<file path="config.mk">
export PLATFORM = ihp-sg13g2
export DESIGN_NAME = fft_8p_stream_ctrl
export DESIGN_NICKNAME = d
export VERILOG_FILES = /design/src/rtl/fft_8p_stream_ctrl.sv
export SDC_FILE = /design/constraint.sdc
export NUM_CORES = 1
export LEC_CHECK = 0
export ABC_AREA = 1
export BUFFER_PORTS_ARGS = -buffer_cell sg13g2_buf_2
export CAP_MARGIN = 20
export CORE_MARGIN = 30
export CORE_UTILIZATION = 51
export DETAILED_ROUTE_END_ITERATION = 7
export PLACE_DENSITY = 0.76
export SYNTH_ARGS = -nofsm -noshare
export SYNTH_HDL_FRONTEND = slang
export SYNTH_SLANG_ARGS = --single-unit
</file>
<file path="constraint.sdc">
create_clock -name clk -period 1.56 [get_ports clk]
set_input_delay 0.312 -clock clk [delete_from_list [all_inputs] [get_ports clk]]
set_output_delay 0.312 -clock clk [all_outputs]
set_load 0.02 [all_outputs]
</file>
<file path="src/rtl/fft_8p_stream_ctrl.sv">
// Streaming sequencer around the parallel N-point FFT core: serial frame fill, latency hold,
// result capture and natural-order serial replay over valid/ready.
module fft_8p_stream_ctrl #(
  parameter int DATA_WIDTH   = 16,
  parameter int N            = 8,
  parameter int CORE_LATENCY = 2
) (
  input  logic                           clk,
  input  logic                           arst_n,
  input  logic                           s_valid,
  output logic                           s_ready,
  input  logic [DATA_WIDTH-1:0]          s_real,
  input  logic [DATA_WIDTH-1:0]          s_imag,
  input  logic                           s_last,
  output logic [N-1:0][DATA_WIDTH-1:0]   fft_x_real,
  output logic [N-1:0][DATA_WIDTH-1:0]   fft_x_imag,
  input  logic [N-1:0][DATA_WIDTH-1:0]   fft_X_real,
  input  logic [N-1:0][DATA_WIDTH-1:0]   fft_X_imag,
  output logic                           m_valid,
  input  logic                           m_ready,
  output logic [DATA_WIDTH-1:0]          m_real,
  output logic [DATA_WIDTH-1:0]          m_imag,
  output logic [$clog2(N)-1:0]           m_idx,
  output logic                           m_last,
  output logic                           frame_err,
  output logic [1:0]                     fsm_state
);

  // Handshake: a beat moves on every rising edge where valid && ready; the sender holds
  // its payload stable while valid is high and ready is low.

  localparam int IW = $clog2(N);
  localparam int LW = (CORE_LATENCY > 0) ? $clog2(CORE_LATENCY + 1) : 1;
  localparam logic [IW-1:0] LAST_IDX = IW'(N - 1);
  localparam logic [LW-1:0] LAT_MAX  = LW'(CORE_LATENCY);

  localparam logic [0:0] FILL  = 1'b0;
  localparam logic [0:0] HOLD  = 1'b1;
  localparam logic [0:0] EMPTY = 1'b0;
  localparam logic [0:0] DRAIN = 1'b1;

  logic [0:0]                    in_state;
  logic [0:0]                    out_state;
  logic [IW-1:0]                 wr_idx;
  logic [IW-1:0]                 rd_idx;
  logic [LW-1:0]                 lat_cnt;
  logic [N-1:0][DATA_WIDTH-1:0]  out_real;
  logic [N-1:0][DATA_WIDTH-1:0]  out_imag;

  logic s_xfer;
  logic m_xfer;
  logic last_beat;
  logic capture;

  // Both ready and valid are forced low while reset is asserted, before state clears.
  assign s_ready   = arst_n && (in_state == FILL);
  assign m_valid   = arst_n && (out_state == DRAIN);
  assign s_xfer    = s_valid && s_ready;
  assign m_xfer    = m_valid && m_ready;
  assign last_beat = m_xfer && (rd_idx == LAST_IDX);
  assign capture   = (in_state == HOLD) && (lat_cnt == LAT_MAX) &&
                     ((out_state == EMPTY) || last_beat);

  assign m_real    = out_real[rd_idx];
  assign m_imag    = out_imag[rd_idx];
  assign m_idx     = rd_idx;
  assign m_last    = (rd_idx == LAST_IDX);
  assign fsm_state = {in_state, out_state};

  always_ff @(posedge clk) begin
    if (!arst_n) begin
      in_state   <= FILL;
      out_state  <= EMPTY;
      wr_idx     <= '0;
      rd_idx     <= '0;
      lat_cnt    <= '0;
      frame_err  <= 1'b0;
      fft_x_real <= '0;
      fft_x_imag <= '0;
      out_real   <= '0;
      out_imag   <= '0;
    end else begin
      frame_err <= 1'b0;

      case (in_state)
        FILL: begin
          if (s_xfer) begin
            fft_x_real[wr_idx] <= s_real;
            fft_x_imag[wr_idx] <= s_imag;
            if (wr_idx == LAST_IDX) begin
              in_state <= HOLD;
              wr_idx   <= '0;
              lat_cnt  <= '0;
            end else if (s_last) begin
              wr_idx    <= '0;
              frame_err <= 1'b1;
            end else begin
              wr_idx <= wr_idx + 1'b1;
            end
          end
        end
        default: begin
          if (lat_cnt != LAT_MAX) lat_cnt <= lat_cnt + 1'b1;
          if (capture) in_state <= FILL;
        end
      endcase

      // A capture coinciding with the final beat reloads the buffer without an EMPTY gap.
      if (capture) begin
        out_real  <= fft_X_real;
        out_imag  <= fft_X_imag;
        out_state <= DRAIN;
        rd_idx    <= '0;
      end else if (m_xfer) begin
        if (rd_idx == LAST_IDX) begin
          out_state <= EMPTY;
          rd_idx    <= '0;
        end else begin
          rd_idx <= rd_idx + 1'b1;
        end
      end
    end
  end

endmodule

</file>
<file path="ihp-sg13g2_excerpts/config.mk">
# From ihp-sg13g2/config.mk (excerpt)
# The design's config.mk overrides what is set with ?=.
export DONT_USE_CELLS += \
sg13g2_lgcp_1 \
sg13g2_sighold \
sg13g2_slgcp_1 \
sg13g2_dfrbp_2
export IO_PLACER_V ?= Metal2
export IO_PLACER_H ?= Metal3
export MIN_ROUTING_LAYER    ?= Metal2
export MAX_ROUTING_LAYER    ?= Metal5
</file>
<file path="ihp-sg13g2_excerpts/tech.lef">
# From ihp-sg13g2/lef/sg13g2_tech.lef (excerpt)
LAYER Metal1
  TYPE ROUTING ;
  DIRECTION HORIZONTAL ;
  PITCH 0.42 ;
  WIDTH 0.16 ;
END Metal1
LAYER Metal2
  TYPE ROUTING ;
  DIRECTION VERTICAL ;
  PITCH 0.48 ;
  WIDTH 0.20 ;
END Metal2
LAYER Metal3
  TYPE ROUTING ;
  DIRECTION HORIZONTAL ;
  PITCH 0.42 ;
  WIDTH 0.20 ;
END Metal3
LAYER Metal4
  TYPE ROUTING ;
  DIRECTION VERTICAL ;
  PITCH 0.48 ;
  WIDTH 0.20 ;
END Metal4
LAYER Metal5
  TYPE ROUTING ;
  DIRECTION HORIZONTAL ;
  PITCH 0.42 ;
  WIDTH 0.20 ;
END Metal5
# From ihp-sg13g2/lef/sg13g2_stdcell.lef (excerpt)
SITE CoreSite
  CLASS CORE ;
  SIZE 0.48 BY 3.78 ;
END CoreSite
</file>
<file path="ihp-sg13g2_excerpts/setRC.tcl">
# From ihp-sg13g2/setRC.tcl (excerpt)
# Resistance in kohm and capacitance in pF, per um of wire. Final timing uses extracted values instead.
set_layer_rc -layer Metal2 -resistance 2.53519E-03 -capacitance 1.69121E-04
set_layer_rc -layer Metal3 -resistance 1.54329E-03 -capacitance 1.82832E-04
set_layer_rc -layer Metal4 -resistance 6.31424E-04 -capacitance 1.66454E-04
set_layer_rc -layer Metal5 -resistance 6.84051E-04 -capacitance 8.57431E-05
set_wire_rc -signal -resistance 2.07259E-03 -capacitance 1.73072E-04
set_wire_rc -clock -resistance 2.48603E-03 -capacitance 1.44812E-04
</file>
<file path="ihp-sg13g2_excerpts/cells.lib">
/* An excerpt, not the whole library; the values are those that the flow read. Cells: for some kinds
   of gate, the type with the most total area after synthesis of the first run. It also covers part
   of the worst setup path after layout of the first run. Delay tables are given for some arcs of
   that path, cut to the rows and columns near its slews and loads. Of an arc's conditions, only
   those that set its delay on the path are kept. The other tables are samples, cut to their first
   index points. Everything else is left out. */
/* ihp-sg13g2/lib/sg13g2_stdcell_typ_1p20V_25C.lib */
library (sg13g2_stdcell_typ_1p20V_25C) {
  delay_model : table_lookup;
  capacitive_load_unit (1,pf);
  leakage_power_unit : "1pW";
  time_unit : "1ns";
  voltage_unit : "1V";
  nom_temperature : 25;
  nom_voltage : 1.2;
  operating_conditions (sg13g2_stdcell_typ_1p20V_25C) {
    process : 1;
    temperature : 25;
    voltage : 1.2;
  }
  lu_table_template (TIMING_DELAY_7x7ds1) {
    variable_1 : input_net_transition;
    variable_2 : total_output_net_capacitance;
  }
  power_lut_template (passive_POWER_7x1ds1) {
    variable_1 : input_transition_time;
  }
  cell (sg13g2_a221oi_1) {
    area : 14.5152;
    pin (Y) {
      direction : "output";
      function : "!((A1*A2)+(B1*B2)+C1)";
      timing () {
        related_pin : "B2";
        timing_sense : negative_unate;
        timing_type : combinational;
        when : "(A1 * !A2 * B1 * !C1)";
        cell_rise (TIMING_DELAY_7x7ds1) {
          index_1 ("0.0186, 0.0966, 0.174");
          index_2 ("0.001, 0.0234");
          values ( \
            "0.107336, 0.3069", \
            "0.136267, 0.33759", \
            "0.157489, 0.364341" \
          );
        }
      }
    }
    pin (A1) {
      direction : "input";
      capacitance : 0.00296655;
      rise_capacitance : 0.00294125;
      fall_capacitance : 0.00299185;
    }
    pin (A2) {
      direction : "input";
      capacitance : 0.00300247;
      rise_capacitance : 0.00305076;
      fall_capacitance : 0.00295419;
    }
    pin (B1) {
      direction : "input";
      capacitance : 0.00292453;
      rise_capacitance : 0.00291621;
      fall_capacitance : 0.00293285;
    }
    pin (B2) {
      direction : "input";
      capacitance : 0.00302059;
      rise_capacitance : 0.00308525;
      fall_capacitance : 0.00295594;
    }
    pin (C1) {
      direction : "input";
      capacitance : 0.0028559;
      rise_capacitance : 0.00293337;
      fall_capacitance : 0.00277843;
    }
  }
  cell (sg13g2_buf_8) {
    area : 23.5872;
    pin (X) {
      direction : "output";
      function : "A";
      timing () {
        related_pin : "A";
        timing_sense : positive_unate;
        timing_type : combinational;
        cell_rise (TIMING_DELAY_7x7ds1) {
          index_1 ("0.0186, 0.0966, 0.174");
          index_2 ("0.001, 0.1872");
          values ( \
            "0.0558704, 0.128711", \
            "0.0936785, 0.167695", \
            "0.118276, 0.194256" \
          );
        }
      }
    }
    pin (A) {
      direction : "input";
      capacitance : 0.00856578;
      rise_capacitance : 0.00870885;
      fall_capacitance : 0.00842272;
    }
  }
  cell (sg13g2_dfrbpq_1) {
    area : 48.9888;
    cell_leakage_power : 510.516;
    pin (Q) {
      direction : "output";
      function : "IQ";
    }
    pin (CLK) {
      direction : "input";
      capacitance : 0.00276968;
      rise_capacitance : 0.00296935;
      fall_capacitance : 0.00253673;
      internal_power () {
        rise_power (passive_POWER_7x1ds1) {
          index_1 ("0.0186, 0.0966");
          values ( \
            "0.0110468, 0.0106605" \
          );
        }
      }
    }
    pin (D) {
      direction : "input";
      capacitance : 0.00141962;
      rise_capacitance : 0.00140953;
      fall_capacitance : 0.00142972;
    }
    pin (RESET_B) {
      direction : "input";
      capacitance : 0.00508666;
      rise_capacitance : 0.00509659;
      fall_capacitance : 0.00507838;
    }
    ff (IQ,IQN) {
      clear : "RESET_B'";
      clocked_on : "CLK";
      next_state : "D";
    }
  }
  cell (sg13g2_dfrbpq_2) {
    area : 50.8032;
    pin (Q) {
      direction : "output";
      function : "IQ";
      timing () {
        related_pin : "CLK";
        timing_sense : non_unate;
        timing_type : rising_edge;
        cell_fall (TIMING_DELAY_7x7ds1) {
          index_1 ("0.0186, 0.0966, 0.174");
          index_2 ("0.0468, 0.078");
          values ( \
            "0.229169, 0.264228", \
            "0.266674, 0.301771", \
            "0.291984, 0.327085" \
          );
        }
      }
    }
    pin (CLK) {
      direction : "input";
      capacitance : 0.00277906;
      rise_capacitance : 0.00297907;
      fall_capacitance : 0.00254571;
    }
    pin (D) {
      direction : "input";
      capacitance : 0.00142328;
      rise_capacitance : 0.00141333;
      fall_capacitance : 0.00143324;
    }
    pin (RESET_B) {
      direction : "input";
      capacitance : 0.00513072;
      rise_capacitance : 0.00514108;
      fall_capacitance : 0.00512209;
    }
    ff (IQ,IQN) {
      clear : "RESET_B'";
      clocked_on : "CLK";
      next_state : "D";
    }
  }
  cell (sg13g2_inv_1) {
    area : 5.4432;
    cell_leakage_power : 63.0032;
    pin (Y) {
      direction : "output";
      function : "!(A)";
    }
    pin (A) {
      direction : "input";
      capacitance : 0.00286745;
      rise_capacitance : 0.0029192;
      fall_capacitance : 0.00281571;
    }
  }
  cell (sg13g2_inv_4) {
    area : 10.8864;
    pin (Y) {
      direction : "output";
      function : "!(A)";
      timing () {
        related_pin : "A";
        timing_sense : negative_unate;
        timing_type : combinational;
        cell_rise (TIMING_DELAY_7x7ds1) {
          index_1 ("0.0966, 0.174");
          index_2 ("0.001, 0.0936");
          values ( \
            "0.031066, 0.126824", \
            "0.0379709, 0.16034" \
          );
        }
      }
    }
    pin (A) {
      direction : "input";
      capacitance : 0.0112211;
      rise_capacitance : 0.0114223;
      fall_capacitance : 0.0110198;
    }
  }
  cell (sg13g2_nand2_1) {
    area : 7.2576;
    cell_leakage_power : 81.2456;
    pin (Y) {
      direction : "output";
      function : "!(A*B)";
      timing () {
        related_pin : "B";
        timing_sense : negative_unate;
        timing_type : combinational;
        cell_fall (TIMING_DELAY_7x7ds1) {
          index_1 ("0.0186, 0.0966");
          index_2 ("0.001, 0.0234, 0.039");
          values ( \
            "0.0350609, 0.128175, 0.191859", \
            "0.0596944, 0.16506, 0.229528" \
          );
        }
      }
    }
    pin (A) {
      direction : "input";
      capacitance : 0.00288593;
      rise_capacitance : 0.00292764;
      fall_capacitance : 0.00284422;
    }
    pin (B) {
      direction : "input";
      capacitance : 0.00297812;
      rise_capacitance : 0.00309603;
      fall_capacitance : 0.0028602;
    }
  }
  cell (sg13g2_nor2_1) {
    area : 7.2576;
    cell_leakage_power : 82.9235;
    pin (Y) {
      direction : "output";
      function : "!(A+B)";
    }
    pin (A) {
      direction : "input";
      capacitance : 0.00304068;
      rise_capacitance : 0.00301218;
      fall_capacitance : 0.00306918;
    }
    pin (B) {
      direction : "input";
      capacitance : 0.00291906;
      rise_capacitance : 0.00299277;
      fall_capacitance : 0.00284534;
    }
  }
}
</file>
The excerpt's cells in the synthesized netlist of the first run
Instances and area: dfrbpq_1 (number 523, area of all instances 25621.1 um^2); nor2_1 (number 514, area of all instances 3730.4 um^2); nand2_1 (number 501, area of all instances 3636.1 um^2); inv_1 (number 454, area of all instances 2471.2 um^2); buf_8 (number 21, area of all instances 495.3 um^2); a221oi_1 (number 15, area of all instances 217.7 um^2); inv_4 (number 7, area of all instances 76.2 um^2); types not in the excerpt (19) (number 1399, area of all instances 14465.5 um^2); all cells (number 3434, area of all instances 50713.6 um^2).

Slew, load and delay along the final worst setup path of the first run
Extracted parasitics: loads include the wires, and delays are computed at the effective capacitance, not at the whole load.

Path type: reg-to-output. Clock arrival at the launching flip-flop: 0.3228 ns.

Arcs: dfrbpq_2 (timing arc CLK->Q, transitions rise->fall, wire delay to the input 0.0000 ns, slew at the input 0.0237 ns, fanout 6, output load 0.0602 pF, cell delay 0.2460 ns); inv_4 (timing arc A->Y, transitions fall->rise, wire delay to the input 0.0009 ns, slew at the input 0.1009 ns, fanout 5, output load 0.0303 pF, cell delay 0.0620 ns); buf_8 (timing arc A->X, transitions rise->rise, wire delay to the input 0.0004 ns, slew at the input 0.0503 ns, fanout 8, output load 0.0605 pF, cell delay 0.0935 ns); buf_1 (timing arc A->X, transitions rise->rise, wire delay to the input 0.0007 ns, slew at the input 0.0430 ns, fanout 4, output load 0.0207 pF, cell delay 0.1179 ns); nand2_1 (timing arc B->Y, transitions rise->fall, wire delay to the input 0.0002 ns, slew at the input 0.0917 ns, fanout 1, output load 0.0068 pF, cell delay 0.0852 ns); a221oi_1 (timing arc B2->Y, transitions fall->rise, wire delay to the input 0.0001 ns, slew at the input 0.0562 ns, fanout 1, output load 0.0217 pF, cell delay 0.3060 ns); nor2_1 (timing arc A->Y, transitions rise->fall, wire delay to the input 0.0008 ns, slew at the input 0.3251 ns, fanout 1, output load 0.0035 pF, cell delay 0.1000 ns); buf_2 (timing arc A->X, transitions fall->fall, wire delay to the input 0.0000 ns, slew at the input 0.0708 ns, fanout 1, output load 0.0321 pF, cell delay 0.1270 ns).

Data arrival time: 1.4644 ns. Data required time: 1.2480 ns. Path slack: -0.2164 ns.

==> results.md, run 1 <==
- Average size of a mapped cell: approximately 15 sq um
- Distinct cells, synth: 26
- Achievable Freq: about 0.56 GHz
- Pin count of the biggest net entering global routing: 17
- H-Tree Level Count: 4
- Most frequent standard cell in the layout excluding fill and tap cells: sg13g2_buf_2
- Reg power frac: 55.6%
- Switching component of the power: 5158 uW
- Buffer type at the clock tree root: sg13g2_buf_16
- Worst-skew pair later-pin latency: 350 ps
- Number of standard cells after synthesis: about 3.4k
- Most used cells in the layout excluding fill and tap cells: 649 x sg13g2_buf_2, 523 x sg13g2_tiehi, 521 x sg13g2_dfrbpq_1
- Data required time at the worst endpoint: 1250 ps
- Total congestion overflow: 0
- Worst hold path depth: 3
- TritonCTS clock tree: done
- Number of max-slew violations in the final report: 0
- Detail Placement HPWL: around 110 mm
- Synth-to-layout area growth: 34.15%
- Core Box Area: 98,790 sq um
- Worst-Margin Slew: 325.1 ps
- Highest ir drop seen on vdd: ~0.016 V
- Number of iterations in the first detailed-routing pass: 5
- Sequential element share of the synthesized area: approximately half
- Yosys reg bits: between 500 and 600
- FP Rows: 83
- Cell Area, Placed: between 60,000 and 70,000 sq um
- Final design area excluding fillers: ~68,000 sq um
- Number of design rule violations left after detail routing: 0
- MaxCap Viol Count: 0
- Count of port buffers added during placement: slightly below 600
- Relative contribution of combinational cells to total power: about 3.8%
- Mapped Area: around 50,000 sq um
- Clock buffer count from CTS: 83
- Routability congestion estimate: 0.6334
- Number of diodes: 0
- Die height: 375.3 um
- Violations in the final reports: fanout limit, setup timing
- Via count of the routed design: ~26k
- Via count of the first global-routing pass: between 20k and 30k
- WL Metal2: about 70 mm
- Outcome: finished, violations left
- Number of max-fanout violations in the final report: 1
- Ports: 590
- Post-route insts no fill: approximately 4.8k
- First-pass GRT wire length: 199.7 mm
- Final setup skew: 27.61 ps
- Detail Route Metal3 WL: about 65 mm
- Number of antenna-violating nets in the routed design: 0
- Final hold violation count: 0
- Kind of capture point of the worst setup path: output pin
- Worst-path cell chain: inv_4 > buf_8 > buf_1 > nand2_1 > a221oi_1 > nor2_1 > buf_2
- Remaining max-slew budget at the tightest pin: about 87%
- Fraction of final layout cells sized beyond drive strength 1: between 20% and 30%
- Number of tap cells inserted: 0
- CP Data Arrival Time: 1460 ps
- Cts-stage hold buffer count: 0
- Cell at the slowest stage of the critical path: sg13g2_a221oi_1
- Per-cell via count in the routed design: approximately 5.4
- Standby leakage power: 2.450 uW
- Path type of the worst setup path: register to output pin
- PD cells: ~480 nW/um^2
- Die footprint: between 100,000 and 150,000 sq um
- Final worst hold slack: approximately 190 ps
- Number of placed instances with taps included: approximately 4.7k
- Largest stage delay, worst path: between 300 and 400 ps
- Post-Route WL: between 100 and 150 mm
- Final-report setup violation count: between 200 and 250
- Metal4 WL: between 7 and 8 mm
- Detailed Route Iter0 Violations: 1,678
- Switching part of the total: about 16%
- Initial core utilization: between 50% and 60%
- Initial antenna violation count: 0
- Final Cycle Share: 113.9%
- Total number of clock tree sinks: between 500 and 600
- Floorplan die width: between 300 and 400 um
- Maximum fanout encountered on the critical timing path: 8
- Warnings from Yosys: 1
- Buffers from clock root to sink, at most: 3
- Worst-path clk slew: 20 ps
- Type of the most critical hold path: input pin to register
- Average routed wire per standard cell: 29.53 um
- Total global-route track usage: about 12%
- Depth of the most critical reg-to-reg path: 15
- Number of nets at the end of the flow: around 5.1k
- Setup slack of the critical path after layout: -216.4 ps
- Final critical-path required period: around 1800 ps
- Unrepaired setup endpoints after global routing: yes
- Setup TNS Final: -14,310 ps
- Clock power frac: 40.7%
- Setup crit start kind: register
- Cell internal power dissipation: approximately 28,000 uW
==> cells in the mapped netlist (all sizes together) <==
cell type  count  area (sq um)
nand3        261          2368
a221oi        15         217.7
tiehi          1         7.258
a21oi        120          1089
nand2b       110          1379
nor2b        262          2849
o21ai        102         925.3
and2           2         18.14
dfrbpq       523         25620
xnor2          3         43.55
nor2         517          3763
buf          280          3710
nor3         250          2268
inv          464          2569
a22oi         18         195.3
nand2        506          3690
==> stage by stage <==
stage | power, uW | util [%] | setup WS [ps]
2_1_floorplan | 19060 | - | 231.1
3_3_place_gp | 19630 | 60.87 | -61.75
3_5_place_dp | 19650 | 60.88 | -80.77
4_1_cts | 32940 | 66.11 | -240.2
5_1_grt | 33600 | 68.87 | -368.7
6_report | 32980 | 68.87 | -216.4
==> per-layer routing <==
metal	vias to the layer above	share of wire, %	GRT usage, %
Metal5	-	0.11	0
Metal4	19	5.2	0.8023
Metal3	836	46	20.90
Metal2	11840	49	29.13
Metal1	13310	-	-
==> repair_timing <==
item,4_1_cts,5_1_grt
resized for setup,107,332
pin swaps,22,46
setup buffers,9,41
setup endpoints to repair,42,154
==> final timing paths <==
kind / slack, ps / end / from
min reg2reg: 280 / fft_x_real[125]$_SDFFE_PN0P_ / fft_x_real[125]$_SDFFE_PN0P_
max reg2reg: -120 / out_imag[17]$_SDFFE_PN0P_ / m_idx[0]$_SDFFE_PP0P_
min: 190 / frame_err$_SDFF_PP0_ / s_last
max: -220 / m_real[7] / m_idx[0]$_SDFFE_PP0P_
==> registers in the layout (all words and copies together) (netlist names) <==
name and cells:
fft_x_imag 128, wr_idx 3, out_imag 128, in_state 1, fft_x_real 128, lat_cnt 2, out_state 1, out_real 128
m_idx 3, frame_err 1
==> final cells by class <==
cell class | instances | area (sq um)
Fill cell | 4639 | 30760
Sequential cell | 523 | 25620
Multi-Input combinational cell | 2166 | 19340
Timing Repair Buffer | 1070 | 12250
Clock buffer | 98 | 4445
Tie cell | 523 | 3796
Inverter | 464 | 2582
==> logic make-up after synthesis <==
| logic type | count (synthesis) | share of synthesized area, % |
|---|---|---|
| compound gates | 255 | 4.786 |
| xor+xnor | 3 | 0.08587 |
| buf+inv | 744 | 12.38 |
| flops | 523 | 50.52 |
| other cells | 1 | 0.01431 |
| simple gates | 1908 | 32.21 |
==> critical path: cells and delay by family, from the launching register on <==
| kind | cells | cell delay [ps] |
|---|---|---|
| flops | 1 | 250 |
| buf+inv | 4 | 400 |
| simple gates | 2 | 190 |
| compound gates | 1 | 310 |
==> power by group through the flow <==
stage / Sequential [uW] / Combinational, uW / Clock [uW]
floorplan: 18500 / 556 / 0
global placement: 18500 / 1170 / 0
detailed placement: 18500 / 1180 / 0
CTS: 18300 / 1190 / 13400
global route: 18300 / 1370 / 13900
finish: 18300 / 1240 / 13400
(Power assumes the default switching activity.)
==> run 2, diff against run 1 <==
--- a/config.mk
+++ b/config.mk
@@ -5,11 +5,11 @@
 export SDC_FILE = /design/constraint.sdc
 export NUM_CORES = 1
 export LEC_CHECK = 0
-export ABC_AREA = 1
 export BUFFER_PORTS_ARGS = -buffer_cell sg13g2_buf_2
 export CAP_MARGIN = 20
 export CORE_MARGIN = 30
 export CORE_UTILIZATION = 51
+export CTS_BUF_LIST = sg13g2_buf_4
 export DETAILED_ROUTE_END_ITERATION = 7
 export PLACE_DENSITY = 0.76
 export SYNTH_ARGS = -nofsm -noshare
==> run 2 against run 1 <==
Effect of this change: highest routed layer unchanged; cell count decreased by 15%; the run still ends with fanout limit, setup timing unresolved; die area decreased by 4.0%; non-clock buffer count increased by 155; fmax decreased by 5.2%; core utilization increased by 0.47 points; total power decreased by 21%.
==> results.md, run 2 <==
- Outcome: finished, violations left (unchanged)
- Violations in the final reports: fanout limit, setup timing (unchanged)
- Number of standard cells after synthesis: 2,455 (was 3,434)
- Most frequent standard cell in the layout excluding fill and tap cells: sg13g2_buf_2 (unchanged)
- Clock buffer count from CTS: 111 (was 83)
- Type of the most critical hold path: input pin to register (unchanged)
- Detail Placement HPWL: 97.98 mm (was 114.0 mm)
- Simple-gate share of the synthesized area: 19.18% (was 32.21%)
- Count of port buffers added during placement: 589 (unchanged)
- Cell at the slowest stage of the critical path: sg13g2_dfrbpq_2 (was sg13g2_a221oi_1)
- Synth-to-layout area growth: 35.07% (was 34.15%)
- Mapped Area: 48,290 sq um (was 50,710 sq um)
- Total number of clock tree sinks: 523 (unchanged)
- Leading cell types by total area after synthesis: sg13g2_dfrbpq_1 53%, sg13g2_mux2_1 11%, sg13g2_and2_1 9.6% (was sg13g2_dfrbpq_1 51%, sg13g2_nor2_1 7.4%, sg13g2_nand2_1 7.2%)
- Final setup skew: 30.58 ps (was 27.61 ps)
- Number of iterations in the first detailed-routing pass: 5 (unchanged)
- Routability congestion estimate: 0.6346 (was 0.6334)
- Kind of capture point of the worst setup path: output pin (unchanged)
- Fraction of final layout cells sized beyond drive strength 1: 21.11% (was 26.20%)
- Total global-route track usage: 11.86% (was 12.50%)
- Unrepaired setup endpoints after global routing: yes (unchanged)
- Worst-Margin Slew: 238.8 ps (was 325.1 ps)
- Initial antenna violation count: 2 (was 0)
- Critical R2R Launch: m_idx[0]$_SDFFE_PP0P_ (unchanged)
- Dominant combinational cell family by area after synthesis: simple AND/OR/NAND/NOR gates (unchanged)
- Number of max-slew violations in the final report: 0 (unchanged)
- Number of tap cells inserted: 0 (unchanged)
- Distinct cells, synth: 32 (was 26)
- Number of placed instances with taps included: 3,671 (was 4,701)
- Synth top cells by count: 523 x sg13g2_dfrbpq_1, 513 x sg13g2_and2_1, 289 x sg13g2_mux2_1, 263 x sg13g2_a21oi_1 (was 523 x sg13g2_dfrbpq_1, 514 x sg13g2_nor2_1, 501 x sg13g2_nand2_1, 454 x sg13g2_inv_1, 261 x sg13g2_nand3_1)
- Area used by sequential logic in the layout: 25,630 sq um (was 25,620 sq um)
- Area fraction of the dominant cell type after synthesis: 53.06% (was 50.52%)
- Warnings from Yosys: 1 (unchanged)
- Via count of the first global-routing pass: 22.55k (was 25.63k)
- Launch instance of the worst min-delay path: m_ready (was s_last)
- Multiplexer share of the synthesized area: 15.91% (was 0%)
- Worst-skew pair later-pin latency: 550 ps (was 350 ps)
- Remaining max-slew budget at the tightest pin: 90.48% (was 87.03%)
- Combined area of the multi-input logic cells: 19,430 sq um (was 19,340 sq um)
- Buffer type at the clock tree root: sg13g2_buf_4 (was sg13g2_buf_16)
- Post-route insts no fill: 4,132 (was 4,844)
- Reg power frac: 69.5% (was 55.6%)
- Highest ir drop seen on vdd: 0.01062 V (was 0.01611 V)
- Buffers from clock root to sink, at most: 3 (unchanged)
- Final hold violation count: 0 (unchanged)
- Final-report setup violation count: 32 (was 239)
- Via count of the routed design: 22.71k (was 26.01k)
- Count of filler cells inserted in the layout: 4,077 (was 4,639)
- Detailed Route Iter0 Violations: 1,381 (was 1,678)
- Initial core utilization: 51.34% (about the same)
- Fraction of synthesized cell area in xor and xnor cells: 0.06012% (was 0.08587%)
- Die height: 367.7 um (was 375.3 um)
- Sequential element share of the synthesized area: 53.06% (was 50.52%)
- Average size of a mapped cell: 19.67 sq um (was 14.77 sq um)
- Number of design rule violations left after detail routing: 0 (unchanged)
- Yosys reg bits: 523 (unchanged)
- Clock power frac: 24.0% (was 40.7%)
- Cell internal power dissipation: 21,770 uW (was 27,820 uW)
- Total congestion overflow: 0 (unchanged)
- CP Data Arrival Time: 1560 ps (was 1460 ps)
- Number of nets at the end of the flow: 4,372 (was 5,124)
- Average routed wire per standard cell: 33.26 um (was 29.53 um)
- Setup crit start kind: register (unchanged)
- Switching component of the power: 4350 uW (was 5158 uW)
- FP Rows: 81 (was 83)
- Path type of the worst setup path: register to output pin (unchanged)
- Most frequent CP cell: sg13g2_buf_2
- Floorplan die width: 367.7 um (was 375.3 um)
- H-Tree Level Count: 4 (unchanged)
- Final Cycle Share: 120.1% (was 113.9%)
- Worst-path clk slew: 40 ps (was 20 ps)
- Switching part of the total: 16.65% (was 15.64%)
- Area leader, netlist: sg13g2_dfrbpq_1 (unchanged)
- Number of max-fanout violations in the final report: 1 (unchanged)
- Maximum fanout encountered on the critical timing path: 8 (unchanged)
- Relative contribution of combinational cells to total power: 6.5% (was 3.8%)
- Pin count of the biggest net entering global routing: 17 (unchanged)
- Setup TNS Final: -7852 ps (was -14,310 ps)
- Ports: 590 (unchanged)
- Complex-gate fraction of the synthesized area: 5.080% (was 4.786%)
- MaxCap Viol Count: 0 (unchanged)
- Achievable Freq: 0.5336 GHz (was 0.5629 GHz)
- Setup slack of the critical path after layout: -314.2 ps (was -216.4 ps)
- PD cells: 400.5 nW/um^2 (was 484.8 nW/um^2)
- Main synth FF type: sg13g2_dfrbpq_1 (unchanged)
- First-pass GRT wire length: 181.3 mm (was 199.7 mm)
- Standby leakage power: 2.313 uW (was 2.450 uW)
- Core Box Area: 94,060 sq um (was 98,790 sq um)
- TritonCTS clock tree: done (unchanged)
- Final design area excluding fillers: 65,220 sq um (was 68,030 sq um)
- Most used cells in the layout excluding fill and tap cells: 619 x sg13g2_buf_2, 523 x sg13g2_tiehi, 519 x sg13g2_dfrbpq_1 (was 649 x sg13g2_buf_2, 523 x sg13g2_tiehi, 521 x sg13g2_dfrbpq_1)
- Largest stage delay, worst path: 270 ps (was 310 ps)
- Per-cell via count in the routed design: 5.496 (was 5.370)
- Cell Area, Placed: 57,890 sq um (was 60,140 sq um)
- Die footprint: 135,200 sq um (was 140,900 sq um)
- Final critical-path required period: 1874 ps (was 1776 ps)
- Number of antenna-violating nets in the routed design: 0 (unchanged)
- Worst-path cell chain: buf_16 > buf_2 > mux4_1 > mux2_1 > buf_2 (was inv_4 > buf_8 > buf_1 > nand2_1 > a221oi_1 > nor2_1 > buf_2)
- Leading cell type by number of instances after synthesis: sg13g2_dfrbpq_1 (unchanged)
- Post-Route WL: 137.4 mm (was 143.0 mm)
- Worst setup startpoint: m_idx[0]$_SDFFE_PP0P_ (unchanged)
- Data required time at the worst endpoint: 1250 ps (about the same)
-- run 2: area by class of cell --
type                    instances  area share (%)
clock buffers                 113           2.515
clock inverters                52          0.4868
multi-input cells            1692           29.79
flip-flops and latches        523           39.29
repair buffers               1225           22.06
diodes                          1        0.008346
inverters                       3         0.02504
tie cells                     523           5.820
-- run 2: power by group through the flow --
stage               sequential (uW)  clock, uW  combinational [uW]
finish                        18200       6270                1690
global route                  18100       6840                1810
CTS                           18200       6180                1430
detailed placement            18400          0                1130
global placement              18400          0                1120
floorplan                     18400          0                 561
-- run 2: path summary, 6_finish.rpt --
path | end | slack (ps) | depth (start not counted)
worst max-delay path | m_imag[11] | -310 | 5
worst max register to register | out_imag[65]$_SDFFE_PN0P_ | 110 | 8
worst min register to register | fft_x_real[101]$_SDFFE_PN0P_ | 310 | 2
worst min-delay path | m_idx[0]$_SDFFE_PP0P_ | 90 | 4
-- run 2: metrics by stage --
| stage | util (%) | total power (uW) | worst slack, ps | hold WS (ps) |
|---|---|---|---|---|
| floorplan | - | 19000 | 129.4 | 290.6 |
| global placement | 61.53 | 19530 | -52.09 | 289.4 |
| detailed placement | 61.55 | 19540 | -218.1 | 295.5 |
| CTS | 67.40 | 25770 | -342.1 | 0.02837 |
| global route | 69.34 | 26790 | -477.5 | -2.068 |
| finish | 69.34 | 26120 | -314.2 | 86.27 |
-- run 2: critical path, delay by kind of cell (launching register included) --
family | cells | cell delay (ps)
flops | 1 | 270
mux | 2 | 430
buf+inv | 3 | 340
-- run 2: what timing repair did --
item                                    CTS  global route
pin swaps                                 2             1
hold endpoints to repair                244           178
gates resized for setup                  63            16
hold buffers                            183           103
setup buffers                             5             4
endpoints found under the setup margin   45            87
-- run 2: kinds of logic after synthesis --
kind of cell | after synthesis
AOI/OAI and AO/OA | 270
xor gates and xnor gates | 2
and+or+nand+nor | 1067
other | 1
buffers and inverters | 239
DFF | 523
muxes | 353
-- run 2: layer usage --
layer   part of all wire (%)  wire, um  global-route usage (%)  vias up
Metal4                   5.1      7025                  0.4061       14
Metal2                    50     68270                   27.27    10580
Metal3                    45     61980                   20.34      765
Metal5                  0.11       155                 0.07462        -
Metal1                     -         -                       -    11350
==> run 3, diff against run 2 <==
--- a/config.mk
+++ b/config.mk
@@ -11,7 +11,7 @@
 export CORE_UTILIZATION = 51
 export CTS_BUF_LIST = sg13g2_buf_4
 export DETAILED_ROUTE_END_ITERATION = 7
-export PLACE_DENSITY = 0.76
+export PLACE_DENSITY = 0.84
 export SYNTH_ARGS = -nofsm -noshare
 export SYNTH_HDL_FRONTEND = slang
 export SYNTH_SLANG_ARGS = --single-unit
==> constraint.sdc (replaced) <==
create_clock -name clk -period 2.1 [get_ports clk]
set_input_delay 0.42 -clock clk [delete_from_list [all_inputs] [get_ports clk]]
set_output_delay 0.42 -clock clk [all_outputs]
set_load 0.02 [all_outputs]
==> run 3 against run 2 <==
Effect of this change: the run ends with fanout limit unresolved; critical path type unchanged; die area did not move; first-iteration DRC count fell by 14%; clock-buffer cell count did not move; global-route usage fell by 0.70 points; sequential cell count did not move; worst hold slack improved by 40 ps.
==> results.md, run 3 (synthesis results as in run 2) <==
- Outcome: finished, violations left (unchanged)
- Violations in the final reports: fanout limit (was fanout limit, setup timing)
- Worst-path clk slew: 50 ps (was 40 ps)
- Unrepaired setup endpoints after global routing: yes (unchanged)
- Via count of the routed design: 20.98k (was 22.71k)
- Combined area of the multi-input logic cells: 19,430 sq um (about the same)
- Critical R2R Launch: m_idx[0]$_SDFFE_PP0P_ (unchanged)
- Maximum fanout encountered on the critical timing path: 7 (was 8)
- FP Rows: 81 (unchanged)
- Ports: 590 (unchanged)
- Post-Route WL: 119.6 mm (was 137.4 mm)
- Worst-skew pair later-pin latency: 550 ps (about the same)
- Count of port buffers added during placement: 589 (unchanged)
- Average routed wire per standard cell: 31.20 um (was 33.26 um)
- Setup TNS Final: 0 ps (was -7852 ps)
- Number of placed instances with taps included: 3,660 (was 3,671)
- Floorplan die width: 367.7 um (unchanged)
- Total congestion overflow: 0 (unchanged)
- H-Tree Level Count: 4 (unchanged)
- Final hold violation count: 0 (unchanged)
- Final Cycle Share: between 90% and 100%
- Via count of the first global-routing pass: 21.19k (was 22.55k)
- Largest stage delay, worst path: 250 ps (was 270 ps)
- Number of antenna-violating nets in the routed design: 0 (unchanged)
- Most frequent CP cell: sg13g2_buf_8 (was sg13g2_buf_2)
- Die footprint: 135,200 sq um (unchanged)
- Launch instance of the worst min-delay path: fft_X_real[110] (was m_ready)
- Kind of capture point of the worst setup path: output pin (unchanged)
- Remaining max-slew budget at the tightest pin: 84.53% (was 90.48%)
- Number of tap cells inserted: 0 (unchanged)
- Final critical-path required period: 1989 ps
- Number of design rule violations left after detail routing: 0 (unchanged)
- Number of iterations in the first detailed-routing pass: 4 (was 5)
- Total buffers and inverters traversed by the critical path: 4 (was 3)
- Worst setup startpoint: m_idx[0]$_SDFFE_PP0P_ (unchanged)
- Crit-path leading delay family: buffers and inverters (was multiplexers)
- Count of filler cells inserted in the layout: 4,655 (was 4,077)
- Setup crit start kind: register (unchanged)
- TritonCTS clock tree: done (unchanged)
- Number of max-slew violations in the final report: 0 (unchanged)
- Worst-path cell chain: buf_8 > buf_8 > buf_4 > mux4_1 > mux2_1 > buf_2 (was buf_16 > buf_2 > mux4_1 > mux2_1 > buf_2)
- Synth-to-layout area growth: 22.93% (was 35.07%)
- Final standard cell utilization of the core: 63.11% (was 69.34%)
- PD cells: 319.0 nW/um^2 (was 400.5 nW/um^2)
- Data required time at the worst endpoint: 1680 ps (was 1250 ps)
- Number of diodes: 0 (was 1)
- Clock buffer count from CTS: 110 (was 111)
- Cell at the slowest stage of the critical path: sg13g2_dfrbpq_2 (unchanged)
- Core Box Area: 94,060 sq um (unchanged)
- Routability congestion estimate: 0.6021 (was 0.6346)
- Initial core utilization: 51.34% (unchanged)
- Achievable Freq: approximately 0.50 GHz
- Final-report setup violation count: 0 (was 32)
- Highest ir drop seen on vdd: 0.005721 V (was 0.01062 V)
- First-pass GRT wire length: 170.7 mm (was 181.3 mm)
- Detailed Route Iter0 Violations: 1,186 (was 1,381)
- Buffers from clock root to sink, at most: 3 (unchanged)
- Area used by sequential logic in the layout: 25,620 sq um (was 25,630 sq um)
- Final total power: 18,930 uW (was 26,120 uW)
- Type of the most critical hold path: input pin to register (unchanged)
- Buffer type at the clock tree root: sg13g2_buf_4 (unchanged)
- Worst-Margin Slew: 388.0 ps (was 238.8 ps)
- Fraction of final layout cells sized beyond drive strength 1: 21.15% (was 21.11%)
- Most frequent standard cell in the layout excluding fill and tap cells: sg13g2_buf_2 (unchanged)
- Total global-route track usage: 11.16% (was 11.86%)
- CP Data Arrival Time: 1570 ps (was 1560 ps)
- Number of nets at the end of the flow: 4,076 (was 4,372)
- Per-cell via count in the routed design: 5.472 (was 5.496)
- Total number of clock tree sinks: 523 (unchanged)
- Initial antenna violation count: 0 (was 2)
- Most used cells in the layout excluding fill and tap cells: 629 x sg13g2_buf_2, 523 x sg13g2_tiehi, 521 x sg13g2_dfrbpq_1 (was 619 x sg13g2_buf_2, 523 x sg13g2_tiehi, 519 x sg13g2_dfrbpq_1)
- Number of max-fanout violations in the final report: 1 (unchanged)
- Final setup skew: 23.54 ps (was 30.58 ps)
- Standby leakage power: 2.504 uW (was 2.313 uW)
- Path type of the worst setup path: register to output pin (unchanged)
- Die height: 367.7 um (unchanged)
- Pin count of the biggest net entering global routing: 17 (unchanged)
- Register-to-register setup slack: 230 ps (was 110 ps)
- Post-route insts no fill: 3,835 (was 4,132)
- MaxCap Viol Count: 0 (unchanged)
- Detail Placement HPWL: 97.75 mm (was 97.98 mm)
[run 3: report_power, final]
group	internal, uW	switching, uW
Clock	2070	2530
Combinational	325	520
Sequential	13500	14.8
[run 3: routing by layer]
layer / up-vias / routed length (um) / track usage, %
Metal4: 6 / 5343 / 0.6338
Metal3: 561 / 48850 / 16.52
Metal1: 10770 / - / -
Metal5: - / 55 / 0
Metal2: 9645 / 65390 / 28.76
[run 3: final timing paths]
check                                      to  cells past startpoint
hold / removal     out_real[110]$_SDFFE_PN0P_                      3
setup reg to reg   out_real[115]$_SDFFE_PN0P_                     11
hold reg to reg   fft_x_real[60]$_SDFFE_PN0P_                      2
setup / recovery                   m_real[14]                      6
[run 3: metrics by stage]
step                      setup WS, ps  cell area [sq um]  hold slack, ps
after floorplan                  561.4              52080           290.6
after global placement           288.6              56970           288.8
after detailed placement        -31.76              56990           293.3
after CTS                        4.852              59070           43.82
after global routing            -59.86              59360           7.244
final                            111.2              59360           126.5
[run 3: worst min-delay path, cell delays in order]
cell,delay [ps]
sg13g2_buf_2,60
sg13g2_and2_1,60
sg13g2_mux2_1,100
[run 3: timing repair]
item | 4_1_cts | 5_1_grt
pin swaps | 0 | 0
hold buffers | 0 | 1
gates resized for setup | 23 | 31
setup buffers | 2 | 8
endpoints found under the hold margin | 0 | 1
gates cloned | 0 | 0
setup endpoints to repair | 32 | 48
[run 3: cell type report]
cell class / count / share of cell area (%)
tie: 523 / 6.395
sequential: 523 / 43.17
clock buffer: 113 / 2.763
inverter: 3 / 0.02751
multi-input combinational: 1692 / 32.74
timing repair buffer: 930 / 14.37
clock inverter: 51 / 0.5349
